### config.mk
export PLATFORM = asap7
export DESIGN_NAME = qeciphy_clk_mmcm_ctrl
export DESIGN_NICKNAME = d
export VERILOG_FILES = /design/src/rtl/qeciphy_pkg.sv /design/src/rtl/qeciphy_sync_2ff.sv /design/src/rtl/qeciphy_clk_mmcm_ctrl.sv
export SDC_FILE = /design/constraint.sdc
export NUM_CORES = 1
export LEC_CHECK = 0
export BUFFER_PORTS_ARGS = -buffer_cell BUFx2_ASAP7_75t_R
export CORE_MARGIN = 1
export CORE_UTILIZATION = 31
export CORNER = TC
export CTS_CLUSTER_SIZE = 16
export DETAILED_ROUTE_END_ITERATION = 7
export GPL_ROUTABILITY_DRIVEN = 0
export MAX_ROUTING_LAYER = M5
export PLACE_DENSITY = 0.57
export SETUP_SLACK_MARGIN = 30.0
export SLEW_MARGIN = 25
export SYNTH_ARGS = -nofsm -noshare
export SYNTH_HDL_FRONTEND = slang
export SYNTH_HIERARCHICAL = 1
export SYNTH_MINIMUM_KEEP_SIZE = 0
export SYNTH_SLANG_ARGS = --single-unit
export TNS_END_PERCENT = 5
### constraint.sdc
# times in ps, capacitances in fF
create_clock -name clk -period 344 [get_ports clk]
set_input_delay 68.8 -clock clk [delete_from_list [all_inputs] [get_ports clk]]
set_output_delay 68.8 -clock clk [all_outputs]
set_load 1 [all_outputs]
### src/rtl/qeciphy_pkg.sv
`default_nettype none
// ============================================================================
// Module : qeciphy_pkg
// Brief  : Shared types and default constants for the QECIPHY MMCM controller.
// Rev    : 1.0 - initial release
// ============================================================================
package qeciphy_pkg;

    typedef enum logic [2:0] {
        HOLD   = 3'd0,
        WAIT   = 3'd1,
        SETTLE = 3'd2,
        READY  = 3'd3,
        FAULT  = 3'd4
    } mmcm_ctrl_state_t;

    localparam int DEF_RESET_CYCLES  = 64;
    localparam int DEF_DEBOUNCE      = 8;
    localparam int DEF_SETTLE_CYCLES = 1024;
    localparam int DEF_WAIT_TIMEOUT  = 4096;
    localparam int DEF_MAX_RETRIES   = 4;

    function automatic int max5(input int a, input int b, input int c, input int d, input int e);
        int m;
        m = a;
        if (b > m) m = b;
        if (c > m) m = c;
        if (d > m) m = d;
        if (e > m) m = e;
        return m;
    endfunction

endpackage
`default_nettype wire

### src/rtl/qeciphy_sync_2ff.sv
`default_nettype none
// ============================================================================
// Module : qeciphy_sync_2ff
// Brief  : Two-flop single-bit synchroniser with configurable reset value.
// Rev    : 1.0 - initial release
// ============================================================================
module qeciphy_sync_2ff #(
    parameter logic RST_VAL = 1'b1
) (
    input  logic clk,
    input  logic rst,
    input  logic i_d,
    output logic o_q
);

    (* async_reg = "true" *) logic r_meta;
    (* async_reg = "true" *) logic r_sync;

    always_ff @(posedge clk or posedge rst) begin
        if (rst) begin
            r_meta <= RST_VAL;
            r_sync <= RST_VAL;
        end else begin
            r_meta <= i_d;
            r_sync <= r_meta;
        end
    end

    assign o_q = r_sync;

endmodule
`default_nettype wire

### src/rtl/qeciphy_clk_mmcm_ctrl.sv
`default_nettype none
// ============================================================================
// Module : qeciphy_clk_mmcm_ctrl
// Brief  : Reset/lock sequencer for the PHY clocking MMCM. Optional wait
//          timeout and retry limit enabled by QECIPHY_MMCM_CTRL_TIMEOUT_EN.
// Rev    : 1.0 - initial release
// ============================================================================
module qeciphy_clk_mmcm_ctrl
    import qeciphy_pkg::*;
#(
    parameter int RESET_CYCLES  = DEF_RESET_CYCLES,
    parameter int DEBOUNCE      = DEF_DEBOUNCE,
    parameter int SETTLE_CYCLES = DEF_SETTLE_CYCLES,
    parameter int WAIT_TIMEOUT  = DEF_WAIT_TIMEOUT,
    parameter int MAX_RETRIES   = DEF_MAX_RETRIES
) (
    input  logic       clk,
    input  logic       rst,
    input  logic       mmcm_clk_stopped_i,
    input  logic       restart_req_i,
    output logic       mmcm_reset_o,
    output logic       clk_ready_o,
    output logic       fault_o,
    output logic [3:0] restart_count_o,
    output logic [2:0] state_o
);

    localparam int CW = $clog2(max5(RESET_CYCLES, DEBOUNCE, SETTLE_CYCLES,
                                    WAIT_TIMEOUT, MAX_RETRIES) + 1);
    localparam logic [CW-1:0] C_HOLD_LAST   = CW'(RESET_CYCLES - 1);
    localparam logic [CW-1:0] C_DEB_LAST    = CW'(DEBOUNCE - 1);
    localparam logic [CW-1:0] C_SETTLE_LAST = CW'(SETTLE_CYCLES - 1);

    logic             w_stopped;
    logic             w_fail;
    mmcm_ctrl_state_t w_next;
    mmcm_ctrl_state_t r_state;
    logic [CW-1:0]    r_cnt;
    logic [3:0]       r_count;
    logic             r_mmcm_reset;
    logic             r_clk_ready;

`ifdef QECIPHY_MMCM_CTRL_TIMEOUT_EN
    localparam int RW = $clog2(MAX_RETRIES + 1);
    localparam logic [CW-1:0] C_WAIT_LAST  = CW'(WAIT_TIMEOUT - 1);
    localparam logic [RW-1:0] C_RETRY_LAST = RW'(MAX_RETRIES - 1);
    logic [CW-1:0] r_wcnt;
    logic [RW-1:0] r_retry;
    logic          r_fault;
`endif

    qeciphy_sync_2ff #(
        .RST_VAL (1'b1)
    ) u_sync_stopped (
        .clk (clk),
        .rst (rst),
        .i_d (mmcm_clk_stopped_i),
        .o_q (w_stopped)
    );

    always_comb begin
        w_next = r_state;
        w_fail = 1'b0;
        case (r_state)
            HOLD: begin
                if (r_cnt == C_HOLD_LAST) w_next = WAIT;
            end
            WAIT: begin
                if (restart_req_i) w_next = HOLD;
                else if (!w_stopped && r_cnt == C_DEB_LAST) w_next = SETTLE;
`ifdef QECIPHY_MMCM_CTRL_TIMEOUT_EN
                else if (r_wcnt == C_WAIT_LAST) w_fail = 1'b1;
`endif
            end
            SETTLE: begin
                if (restart_req_i) w_next = HOLD;
                else if (w_stopped) w_fail = 1'b1;
                else if (r_cnt == C_SETTLE_LAST) w_next = READY;
            end
            READY: begin
                if (w_stopped || restart_req_i) w_next = HOLD;
            end
            FAULT: begin
                if (restart_req_i) w_next = HOLD;
            end
            default: w_next = HOLD;
        endcase
        // A failed attempt either retries or, once the budget is spent, parks in FAULT
        if (w_fail) begin
`ifdef QECIPHY_MMCM_CTRL_TIMEOUT_EN
            w_next = (r_retry >= C_RETRY_LAST) ? FAULT : HOLD;
`else
            w_next = HOLD;
`endif
        end
    end

    always_ff @(posedge clk or posedge rst) begin
        if (rst) begin
            r_state      <= HOLD;
            r_cnt        <= '0;
            r_count      <= 4'd0;
            r_mmcm_reset <= 1'b1;
            r_clk_ready  <= 1'b0;
        end else begin
            r_state <= w_next;
            if (w_next != r_state)
                r_cnt <= '0;
            else if (r_state == WAIT && w_stopped)
                r_cnt <= '0;
            else if (r_state != READY && r_state != FAULT)
                r_cnt <= r_cnt + 1'b1;
            if (r_state == READY && w_stopped && r_count != 4'hF)
                r_count <= r_count + 4'd1;
            r_mmcm_reset <= (w_next == HOLD) || (w_next == FAULT);
            r_clk_ready  <= (w_next == READY);
        end
    end

`ifdef QECIPHY_MMCM_CTRL_TIMEOUT_EN
    always_ff @(posedge clk or posedge rst) begin
        if (rst) begin
            r_wcnt  <= '0;
            r_retry <= '0;
            r_fault <= 1'b0;
        end else begin
            if (w_next != r_state)
                r_wcnt <= '0;
            else if (r_state == WAIT)
                r_wcnt <= r_wcnt + 1'b1;
            if (w_fail)
                r_retry <= r_retry + 1'b1;
            else if (w_next == READY || (r_state == FAULT && w_next == HOLD))
                r_retry <= '0;
            r_fault <= (w_next == FAULT);
        end
    end
    assign fault_o = r_fault;
`else
    assign fault_o = 1'b0;
`endif

    assign mmcm_reset_o    = r_mmcm_reset;
    assign clk_ready_o     = r_clk_ready;
    assign restart_count_o = r_count;
    assign state_o         = r_state;

endmodule
`default_nettype wire

# == After elaboration in Yosys (flattened, before gate mapping) ==
# Index checks and enable logic that the tools add are counted.
# op_classes
add_sub_neg,2
n_eq_ne,13
n_mux,16
reduce_logical,11
# op_table
op,n
$mux 13,3
$mux 3,9
$pmux 3 s5,1
$add 13x1->13 const B,1
$eq 13x10->1 const B,1
$eq 13x3->1 const B,1
$eq 13x6->1 const B,1
$eq 3x2->1 const B,3
$eq 3x3->1 const B,2
$logic_not 3->1,2
$logic_and 1x1->1,5
$add 4x1->4 const B,1
$ne 4x4->1 const B,1
$eq 3x1->1 const B,1
$mux 1,3
$ne 3x2->1 const B,1
$ne 3x3->1,1
$ne 3x3->1 const B,1
$reduce_bool 3->1,1
$logic_or 1x1->1,2
$logic_not 1->1,1
# totals
reg_bits,24
in_bits,4
output_inout_bits,10
word_cells,49

# == Depth between registers and ports, before layout ==
# Gate-level depths: netlist of the first run.
# depth
ltp_word,8
ltp_mapped,8
ltp_nobuf,7

# == Modules after synthesis ==
# Netlist of the first run, hierarchy kept.
# by_module_without_submodules
module,instances,cells_each,area_each_um2,seq_area_each_um2
qeciphy_clk_mmcm_ctrl,1,120,17.817,8.340
qeciphy_sync_2ff,1,6,1.021,0.758

# == Worst setup path before layout of the first run ==
# OpenSTA, ideal clock, no wires.
# synth_timing
kind,register -> register
from,register r_cnt[2]
to,register r_cnt[3]
setup_ps,21.8
t_arrival_ps,313.4
required_ps,322.2
slack_ps,8.8
path_stages_with_launch,8
n_path_buf,1
period_less_slack_ps,335.2
path_cell_list,DFFASRHQNx1 -> OR3x1 -> OR4x1 -> OR5x1 -> OA211x2 -> XNOR2x1 -> BUFx6f -> AND4x2
# synth_via
elab_chain_len,8
# synth_lines
item,line_no,rtl
"start, declared",qeciphy_clk_mmcm_ctrl.sv:38,logic [CW-1:0] r_cnt;
"start signal, assigned",qeciphy_clk_mmcm_ctrl.sv:112,r_cnt <= r_cnt + 1'b1;
$eq 13x10->1 or $eq 13x3->1 (tied branches),"qeciphy_clk_mmcm_ctrl.sv:78, qeciphy_clk_mmcm_ctrl.sv:70",
$mux 3 or $logic_and 1x1->1 (tied branches),"qeciphy_clk_mmcm_ctrl.sv:78, qeciphy_clk_mmcm_ctrl.sv:70",
"$mux 3, on equally long branches","qeciphy_clk_mmcm_ctrl.sv:77, qeciphy_clk_mmcm_ctrl.sv:70",
"$mux 3, on equally long branches","qeciphy_clk_mmcm_ctrl.sv:76, qeciphy_clk_mmcm_ctrl.sv:69",
$pmux 3 s5,qeciphy_clk_mmcm_ctrl.sv:64,case (r_state)
$mux 3,qeciphy_clk_mmcm_ctrl.sv:89,if (w_fail) begin
$ne 3x3->1,qeciphy_clk_mmcm_ctrl.sv:107,if (w_next != r_state)
$reduce_bool 3->1 (no line) or $mux 13 (tied branches),--,
# Parallel ways exist; a longest one is shown, timed or not. The select of a mux whose other input is x is not followed.
# A chain may end at the register's enable or synchronous reset.

# == Worst setup path after layout of the first run ==
# layout_timing
from,register r_cnt[6]
to,register r_cnt[1]
# layout_via
elab_chain_len,8
# layout_lines
item,line_no
$eq 13x10->1 or $eq 13x3->1 (tied branches),"qeciphy_clk_mmcm_ctrl.sv:78, qeciphy_clk_mmcm_ctrl.sv:70"
$mux 3 or $logic_and 1x1->1 (tied branches),"qeciphy_clk_mmcm_ctrl.sv:78, qeciphy_clk_mmcm_ctrl.sv:70"
"$mux 3, on equally long branches","qeciphy_clk_mmcm_ctrl.sv:77, qeciphy_clk_mmcm_ctrl.sv:70"
"$mux 3, on equally long branches","qeciphy_clk_mmcm_ctrl.sv:76, qeciphy_clk_mmcm_ctrl.sv:69"
$pmux 3 s5 (*),qeciphy_clk_mmcm_ctrl.sv:64
$mux 3 (*),qeciphy_clk_mmcm_ctrl.sv:89
$ne 3x3->1 (*),qeciphy_clk_mmcm_ctrl.sv:107
$reduce_bool 3->1 (no line) or $mux 13 (tied branches),--
# Mark *: on every way between the ends. The rest lies on a longest branch, timed or not.

==> results.yml, run 1 <==
cells_and_area:
  finalNetCount: 187
  fraction_of_final_layout_cells_sized_beyond_drive_strength_1_pct: 37.0
  register_area_um2: 9.10
  multi_input_comb_area_um2: 8.14
  n_antenna_cell: 0
  filler_cell_count: 315
  design_area_um2: 24.1
  layout-area-overhead-vs-synth_pct: 28.0
min_path:
  min_path_type: "primary input to asynchronous set/reset pin"
clocking:
  clk_latency_ps: 48
  clock_tree_from_tritoncts: "done"
  cts_hold_buffers: 0
  clock-root-buffer: "BUFx2_ASAP7_75t_R"
  h_tree_depth: 1
  cts_buffers: 3
  clkSinkCount: 24
  clock_path_buffers: 2
  clk_transition_reported_paths_ps: 38
logic_synthesis:
  netlist.area_leader.share_pct: 48.3
  yosys_most_used_dff: "DFFASRHQNx1_ASAP7_75t_R"
  synth_cell_area_um2: 18.8
  synth_fa_ha_area_share_pct: 0
  synth_compound_area_share_pct: 9.75
  synth_commonest_cells: "24 x DFFASRHQNx1_ASAP7_75t_R, 15 x INVx1_ASAP7_75t_R, 9 x AND3x1_ASAP7_75t_R, 8 x AND4x2_ASAP7_75t_R, 8 x OR3x1_ASAP7_75t_R"
  postSynth.asyncResetShare_pct: 100
  ys_top_cells_by_area: "DFFASRHQNx1_ASAP7_75t_R 48%, AND4x2_ASAP7_75t_R 5.0%, XOR2x2_ASAP7_75t_R 4.3%"
  synth-xor-area-share_pct: 5.19
  yosys_register_bits: 24
  synth-warning-count: 33
  syn-mean-instance-area_um2: 0.150
  seq_area_frac_synth_pct: 48.3
  synth_simple_gate_area_share_pct: 28.3
  library_cells_used_by_synthesis: 31
  synth_area_leader_cell: "DFFASRHQNx1_ASAP7_75t_R"
  syn-instance-count: 126
  yosysMostFrequentCell: "DFFASRHQNx1_ASAP7_75t_R"
  synth_comb_area_leader: "simple AND/OR/NAND/NOR gates"
critical_path:
  critical_path.startpoint_type: "register"
  setup.worst_path.end_class: "register"
  max_stage_delay_ps: 72
  reg2reg_slack_ps: 11
  timing.critical_path.required_ps: 376
  worstPathCellList: "OR4x1 -> OR3x1 -> OA31x2 -> OA211x2 -> XNOR2x1 -> BUFx3 -> AND4x2"
  critical_path_class: "register to register"
  timing.critical_path.buf_inv: 1
  critical_path.slowest_cell: "DFFASRHQNx1_ASAP7_75t_R"
  timing.critical_path.arrival_ps: 365
  critical-path-top-delay-family: "simple AND/OR/NAND/NOR gates"
  critical_path_peak_fanout: 6
die:
  core_area_um2: 58.4
  placement_rows: 28
  die_w_um: 9.80
  start_util_pct: 32.3
  io_pins: 14
  die_outline_area_um2: 95.9
  dieHeight_um: 9.80
drt:
  drt_wl_total_um: 336
  drt_first_iter_violations: 22
  vias_per_cell: 5.66
  drt.antenna.violating_nets: 0
  dr_total_vias: 1342
  dr_pass1_iterations: 2
  routed_wire_length_per_instance_um: 1.42
  detail_route.drc_violations: 0
place:
  port_buffers: 12
  place.detailed.hpwl_um: 253
  postPlaceCellArea_um2: 23.0
  dp_worst_setup_slack_ps: -17.7
sta:
  post-route-period-util_pct: 96.8
  whs_ps: 11.5
  finalHoldViolCount: 0
  final_count_of_pins_violating_max_slew: 0
  post-route-worst-setup-slack_ps: 11.1
  worst_slew_margin_rel_pct: 74.6
  finalWorstPathRequiredPeriod_ps: 333
  setup_tns_ps: 0
  grt_setup_unrepaired: "true"
  final-setup-viol-count: 0
  finClkSkew_ps: 4.56
  worst-slew-pin-transition_ps: 81.3
  maxClockFrequency_mhz: 3000
grt:
  grt_pass1_vias: 1307
  groute.layer.m3.usage_pct: 8.56
  grt_overflow: 0
  globalRoute.busiestLayer: "M2"
  global_route.usage.m4_pct: 1.05
  grt_first_pass_wirelength_um: 567
  globalRoutem2Util_pct: 10.7
  grt_max_degree: 15
  grt_util_all_layers_pct: 5.80
flow_run:
  max_cap_violations: 0
pwr:
  powerDensity_nw_per_um2: 9380
  power.ir.vdd_worst_mv: 2.02
  report.power.total_w: 0.000226
  power_leakage_nw: 18.7
run_status:
  status: "finished clean"
-- flip-flops by register name, indices dropped and copies added (netlist names) --
register and flops:
r_cnt 13, restart_count_o 4, state_o 3, clk_ready_o 1, mmcm_reset_o 1, u_sync_stopped/o_q 1
u_sync_stopped/r_meta 1
-- stage by stage --
step,utilization (%),std cells
finish,41.3,237
global route,41.3,237
CTS,40.4,231
detailed placement,39.3,224
global placement,39.3,224
floorplan,-,148
-- power breakdown --
group	internal, W	switching [W]	total [W]
sequential	0.0000785	0.00000843	0.0000870
combinational	0.0000613	0.0000455	0.000107
clock	0.00000917	0.0000233	0.0000324
total	0.000149	0.0000772	0.000226
-- path summary, 6_finish.rpt --
path                                                  from  cells after the start                              end
min reg2reg                u_sync_stopped/r_meta$_DFF_PP1_                      1     u_sync_stopped/o_q$_DFF_PP1_
min                                                    rst                      2  u_sync_stopped/r_meta$_DFF_PP1_
max reg2reg                           r_cnt[6]$_DFFE_PP0P_                      7             r_cnt[1]$_DFFE_PP0P_
max                                   r_cnt[6]$_DFFE_PP0P_                      7             r_cnt[1]$_DFFE_PP0P_
min in group clk                        mmcm_clk_stopped_i                      1  u_sync_stopped/r_meta$_DFF_PP1_
max in group asynchronous                              rst                      3             r_cnt[9]$_DFFE_PP0P_
-- per-layer routing --
metal / up-vias / routed length (um)
M4: 12 / 15
M1: 523 / -
M7: - / 0
M5: 0 / 10
M3: 57 / 168
M6: 0 / 0
M2: 750 / 141
-- logic make-up after synthesis --
family / Yosys count
AOI/OAI and AO/OA: 16
buffers and inverters: 25
DFF: 24
other: 3
xor gates and xnor gates: 6
and+or+nand+nor: 52
-- layout make-up --
class	instances	share of cell area, %
multi-input cells	74	33.7
clock buffers	3	0.907
repair buffers	35	12.2
tie cells	25	4.53
inverters	20	4.11
well taps	56	6.77
flip-flops and latches	24	37.7
-- layout by cell type (no fill, tap or decap), types with 2 or more instances in the layout --
cell,count
OAI21x1_ASAP7_75t_R,5
OR2x2_ASAP7_75t_R,3
TIEHIx1_ASAP7_75t_R,24
XOR2x2_ASAP7_75t_R,5
OA21x2_ASAP7_75t_R,3
OR4x1_ASAP7_75t_R,7
OA211x2_ASAP7_75t_R,2
INVx2_ASAP7_75t_R,2
AO21x1_ASAP7_75t_R,3
OR3x1_ASAP7_75t_R,8
BUFx2_ASAP7_75t_R,15
INVx3_ASAP7_75t_R,3
OR5x1_ASAP7_75t_R,3
AND4x2_ASAP7_75t_R,8
BUFx3_ASAP7_75t_R,22
AND3x1_ASAP7_75t_R,9
DFFASRHQNx1_ASAP7_75t_R,24
AND4x1_ASAP7_75t_R,3
INVx1_ASAP7_75t_R,15
NAND2x1_ASAP7_75t_R,6
-- what timing repair did --
action | 4_1_cts | 5_1_grt
endpoints found under the setup margin | 13 | 13
setup buffers | 3 | 6
endpoints found under the hold margin | 0 | 0
cloned | 1 | 0
resized for setup | 1 | 0
pin swaps | 6 | 7
Power figures use the tool's default switching activity.
==> inputs of run 2 (changes only) <==
--- a/config.mk
+++ b/config.mk
@@ -5,15 +5,15 @@
 export SDC_FILE = /design/constraint.sdc
 export NUM_CORES = 1
 export LEC_CHECK = 0
-export BUFFER_PORTS_ARGS = -buffer_cell BUFx2_ASAP7_75t_R
 export CORE_MARGIN = 1
 export CORE_UTILIZATION = 31
 export CORNER = TC
 export CTS_CLUSTER_SIZE = 16
 export DETAILED_ROUTE_END_ITERATION = 7
+export DONT_BUFFER_PORTS = 1
 export GPL_ROUTABILITY_DRIVEN = 0
 export MAX_ROUTING_LAYER = M5
-export PLACE_DENSITY = 0.57
+export PLACE_DENSITY = 0.55
 export SETUP_SLACK_MARGIN = 30.0
 export SLEW_MARGIN = 25
 export SYNTH_ARGS = -nofsm -noshare
==> results.yml, run 2 (synthesis results as in run 1) <==
die:
  die_w_um: 9.80
  placement_rows: 28
  core_area_um2: 58.4
  io_pins: 14
  start_util_pct: 32.3
  die_outline_area_um2: 95.9
  dieHeight_um: 9.80
cells_and_area:
  layout.cells.most_common_list: "24 x DFFASRHQNx1_ASAP7_75t_R, 24 x TIEHIx1_ASAP7_75t_R, 17 x BUFx3_ASAP7_75t_R, 15 x INVx1_ASAP7_75t_R, 9 x AND3x1_ASAP7_75t_R"
  layout-area-overhead-vs-synth_pct: 22.8
  design_area_um2: 23.1
  n_antenna_cell: 0
  fraction_of_final_layout_cells_sized_beyond_drive_strength_1_pct: 31.7
  utilization_pct: 39.6
  filler_cell_count: 287
  largest_register_ffs: 13
  finalNetCount: 172
  top_register: "r_cnt"
drt:
  dr_pass1_iterations: 3
  drt.antenna.violating_nets: 0
  detail_route.drc_violations: 0
  routed_wire_length_per_instance_um: 1.61
  drt_wl_total_um: 358
  dr_total_vias: 1315
  vias_per_cell: 5.90
  drt_first_iter_violations: 18
clocking:
  h_tree_depth: 1
  clock_path_buffers: 2
  clock-root-buffer: "BUFx2_ASAP7_75t_R"
  clk_transition_reported_paths_ps: 41
  cts_buffers: 3
  clk_latency_ps: 49
  clkSinkCount: 24
  clock_tree_from_tritoncts: "done"
grt:
  grt_pass1_vias: 1280
  grt_first_pass_wirelength_um: 576
  grt_overflow: 0
  grt_util_all_layers_pct: 6.05
  grt_max_degree: 14
sta:
  maxClockFrequency_mhz: 2980
  worst-slew-pin-transition_ps: 87.9
  final-setup-viol-count: 0
  whs_ps: 6.92
  post-route-period-util_pct: 97.6
  final_count_of_pins_violating_max_slew: 0
  finalWorstPathRequiredPeriod_ps: 336
  worst_slew_margin_rel_pct: 72.5
  finalHoldViolCount: 0
  finClkSkew_ps: 5.07
  grt_setup_unrepaired: "true"
pwr:
  power_leakage_nw: 16.8
  report.power.total_w: 0.000231
  power.ir.vdd_worst_mv: 2.40
  powerDensity_nw_per_um2: 9970
min_path:
  min_path_type: "primary input to asynchronous set/reset pin"
place:
  postPlaceCellArea_um2: 22.1
  port_buffers: 0
  place.detailed.hpwl_um: 261
critical_path:
  critical_path_class: "register to register"
  critical_path.slowest_cell: "DFFASRHQNx1_ASAP7_75t_R"
  critical_path_peak_fanout: 7
  critical_path.startpoint_type: "register"
  timing.critical_path.buf_inv: 1
  timing.critical_path.required_ps: 377
  critical-path-top-delay-family: "simple AND/OR/NAND/NOR gates"
  setup.worst_path.end_class: "register"
  timing.critical_path.arrival_ps: 369
  worstPathCellList: "OR3x1 -> OR4x1 -> OR5x1 -> OA211x2 -> XNOR2x1 -> BUFx6f -> AND4x2"
  max_stage_delay_ps: 77
flow_run:
  max_cap_violations: 0
run_status:
  status: "finished clean"
[run 2: cell count changes in the layout (fill, tap and decap cells not counted)]
cell / delta
BUFx2_ASAP7_75t_R: -10
BUFx3_ASAP7_75t_R: -5
BUFx8_ASAP7_75t_R: +1
[run 2: layout make-up]
cell class / instances / area, um^2 / share of cell area [%]
Inverter: 20 / 0.991 / 4.29
Sequential cell: 24 / 9.10 / 39.3
Multi-Input combinational cell: 74 / 8.14 / 35.2
Timing Repair Buffer: 20 / 1.78 / 7.69
Tie cell: 25 / 1.09 / 4.73
Tap cell: 56 / 1.63 / 7.06
Clock buffer: 4 / 0.394 / 1.70
[run 2: path summary, 6_finish.rpt]
path	slack [ps]	endpoint	cells past startpoint	from
worst max-delay path	8	r_cnt[6]$_DFFE_PP0P_	7	r_cnt[0]$_DFFE_PP0P_
worst min-delay path	7	u_sync_stopped/o_q$_DFF_PP1_	2	rst
worst max register to register	8	r_cnt[6]$_DFFE_PP0P_	7	r_cnt[0]$_DFFE_PP0P_
worst min register to register	44	u_sync_stopped/o_q$_DFF_PP1_	1	u_sync_stopped/r_meta$_DFF_PP1_
max in group asynchronous	259	r_cnt[7]$_DFFE_PP0P_	2	rst
min in group clk	13	u_sync_stopped/r_meta$_DFF_PP1_	1	mmcm_clk_stopped_i
[run 2: metal layers]
metal,wire (um),track usage (%),vias to the layer above
M1,-,-,494
M7,0,-,-
M2,137,10.1,737
M3,186,9.76,75
M4,24,1.47,9
M6,0,-,0
M5,10,1.18,0
[run 2: repair_timing]
item / CTS / global route
cloned: 1 / 0
setup buffers: 4 / 0
endpoints found under the hold margin: 3 / 0
resized for setup: 1 / 0
pin swaps: 6 / 2
hold buffers: 2 / 0
endpoints found under the setup margin: 13 / 13
[run 2: worst register-to-register path: stages (launching register included)]
cell and delay [ps]:
DFFASRHQNx1_ASAP7_75t_R 77, OR3x1_ASAP7_75t_R 42, OR4x1_ASAP7_75t_R 40, OR5x1_ASAP7_75t_R 39
OA211x2_ASAP7_75t_R 42, XNOR2x1_ASAP7_75t_R 21, BUFx6f_ASAP7_75t_R 24, AND4x2_ASAP7_75t_R 34
[run 2: report_power, final]
part	switching [W]	leakage [nW]	internal, W
combinational	0.0000443	12.6	0.0000557
sequential	0.00000877	3.75	0.0000785
clock	0.0000246	0.443	0.0000188
[run 2: per-stage QoR]
stage / TNS, ps / setup slack (ps) / std cells
3_3_place_gp: -102 / -12.9 / 212
3_5_place_dp: -185 / -19.1 / 212
4_1_cts: 0 / 6.12 / 223
2_1_floorplan: 0 / 11.6 / 148
5_1_grt: 0 / 0.738 / 223
6_report: 0 / 8.09 / 223
==> inputs of run 3 (changes only) <==
--- a/config.mk
+++ b/config.mk
@@ -5,6 +5,7 @@
 export SDC_FILE = /design/constraint.sdc
 export NUM_CORES = 1
 export LEC_CHECK = 0
+export CORE_ASPECT_RATIO = 1.75
 export CORE_MARGIN = 1
 export CORE_UTILIZATION = 31
 export CORNER = TC
==> results.yml, run 3 (synthesis results as in run 1) <==
drt:
  route.top_layer_used: "M5"
  wl_m3_um: 204
  wl_m2_um: 110
  drt_wl_total_um: 352
  drt_first_iter_violations: 37
  detail_route.drc_violations: 0
  routed_wire_length_per_instance_um: 1.44
  drt.antenna.violating_nets: 0
  dr_pass1_iterations: 2
  dr_total_vias: 1277
  vias_per_cell: 5.23
  dr_wl_m4_um: 27
die:
  io_pins: 14
  dieHeight_um: 12.3
  start_util_pct: 32.3
  placement_rows: 37
  core_area_um2: 58.3
  die_w_um: 7.89
  die_outline_area_um2: 97.2
sta:
  finClkSkew_ps: 4.47
  grt_setup_unrepaired: "true"
  whs_ps: 7.92
  finalHoldViolCount: 0
  post-route-period-util_pct: 94.6
  final-setup-viol-count: 0
  worst-slew-pin-transition_ps: 193
  finalWorstPathRequiredPeriod_ps: 325
  final_count_of_pins_violating_max_slew: 0
  worst_slew_margin_rel_pct: 39.7
  maxClockFrequency_mhz: 3070
cells_and_area:
  design_area_um2: 23.8
  largest_register_ffs: 13
  register_area_um2: 9.10
  stdcell_count: 244
  top_register: "r_cnt"
  multi_input_comb_area_um2: 8.14
  fraction_of_final_layout_cells_sized_beyond_drive_strength_1_pct: 33.5
  layout-area-overhead-vs-synth_pct: 26.6
  finalNetCount: 176
  filler_cell_count: 319
  layout.cells.most_common_list: "24 x DFFASRHQNx1_ASAP7_75t_R, 24 x TIEHIx1_ASAP7_75t_R, 21 x BUFx3_ASAP7_75t_R, 14 x INVx1_ASAP7_75t_R, 9 x AND3x1_ASAP7_75t_R"
  n_antenna_cell: 0
place:
  dp_cells: 232
  place.detailed.hpwl_um: 268
  postPlaceCellArea_um2: 22.8
  port_buffers: 0
grt:
  grt_util_all_layers_pct: 6.45
  grt_overflow: 0
  grt_pass1_vias: 1333
  grt_first_pass_wirelength_um: 610
  grt_max_degree: 23
critical_path:
  setup.worst_path.end_class: "register"
  critical_path_class: "register to register"
  timing.critical_path.arrival_ps: 361
  critical_path.startpoint_type: "register"
  timing.critical_path.required_ps: 380
  critical_path_peak_fanout: 6
clocking:
  clock_tree_from_tritoncts: "done"
  clk_latency_ps: 49
  clock_path_buffers: 2
  cts_buffers: 3
  clock-root-buffer: "BUFx2_ASAP7_75t_R"
  h_tree_depth: 1
  clk_transition_reported_paths_ps: 39
  clkSinkCount: 24
pwr:
  power_leakage_nw: 17.3
  powerDensity_nw_per_um2: 9570
  report.power.total_w: 0.000228
  power.ir.vdd_worst_mv: 4.01
min_path:
  min_path_type: "primary input to asynchronous set/reset pin"
flow_run:
  max_cap_violations: 0
run_status:
  status: "finished clean"
run 3: critical path: stages (launching register included):
cell                     delay [ps]
DFFASRHQNx1_ASAP7_75t_R          73
OR4x1_ASAP7_75t_R                52
OR3x1_ASAP7_75t_R                39
OA31x2_ASAP7_75t_R               27
OA211x2_ASAP7_75t_R              40
XNOR2x1_ASAP7_75t_R              20
BUFx3_ASAP7_75t_R                27
AND4x2_ASAP7_75t_R               33
run 3: through the flow:
step	utilization, %	TNS [ps]	setup WS [ps]
floorplan	-	0	11.6
global placement	39.1	-76.0	-9.79
detailed placement	39.1	-113	-13.9
CTS	40.6	0	14.5
global route	40.9	0	10.3
finish	40.9	0	18.5
run 3: worst paths after layout:
check / from / to / slack [ps] / cells past startpoint
max reg2reg: r_cnt[6]$_DFFE_PP0P_ / r_cnt[5]$_DFFE_PP0P_ / 19 / 7
max in group asynchronous: rst / mmcm_reset_o$_DFF_PP1_ / 225 / 1
max: r_cnt[6]$_DFFE_PP0P_ / r_cnt[5]$_DFFE_PP0P_ / 19 / 7
min in group clk: mmcm_clk_stopped_i / u_sync_stopped/r_meta$_DFF_PP1_ / 13 / 1
min reg2reg: u_sync_stopped/r_meta$_DFF_PP1_ / u_sync_stopped/o_q$_DFF_PP1_ / 49 / 1
min: rst / u_sync_stopped/r_meta$_DFF_PP1_ / 8 / 2
run 3: power by group:
part / total (W) / switching, W / internal, W / leakage [nW]
Clock: 0.0000327 / 0.0000235 / 0.00000917 / 0.205
Combinational: 0.000108 / 0.0000458 / 0.0000626 / 13.4
Sequential: 0.0000871 / 0.00000855 / 0.0000785 / 3.75
run 3: area by class of cell:
| class | count | area share [%] |
|---|---|---|
| sequential | 24 | 38.2 |
| multi-input combinational | 74 | 34.1 |
| tap | 74 | 9.05 |
| timing repair buffer | 24 | 8.93 |
| tie | 25 | 4.59 |
| inverter | 20 | 4.22 |
| clock buffer | 3 | 0.917 |
run 3: timing repair:
action                                 CTS  global route
setup buffers                            4             2
endpoints found under the hold margin    3             0
gates cloned                             1             0
gates resized for setup                  2             0
pin swaps                                7             7
setup endpoints to repair               13            13
hold buffers                             2             0
run 3: layer usage:
metal  track usage, %  vias up
M1                  -      502
M2               8.57      720
M3               11.7       46
M4               1.78        9
M5               1.64        0
M6                  -        0
M7                  -        -
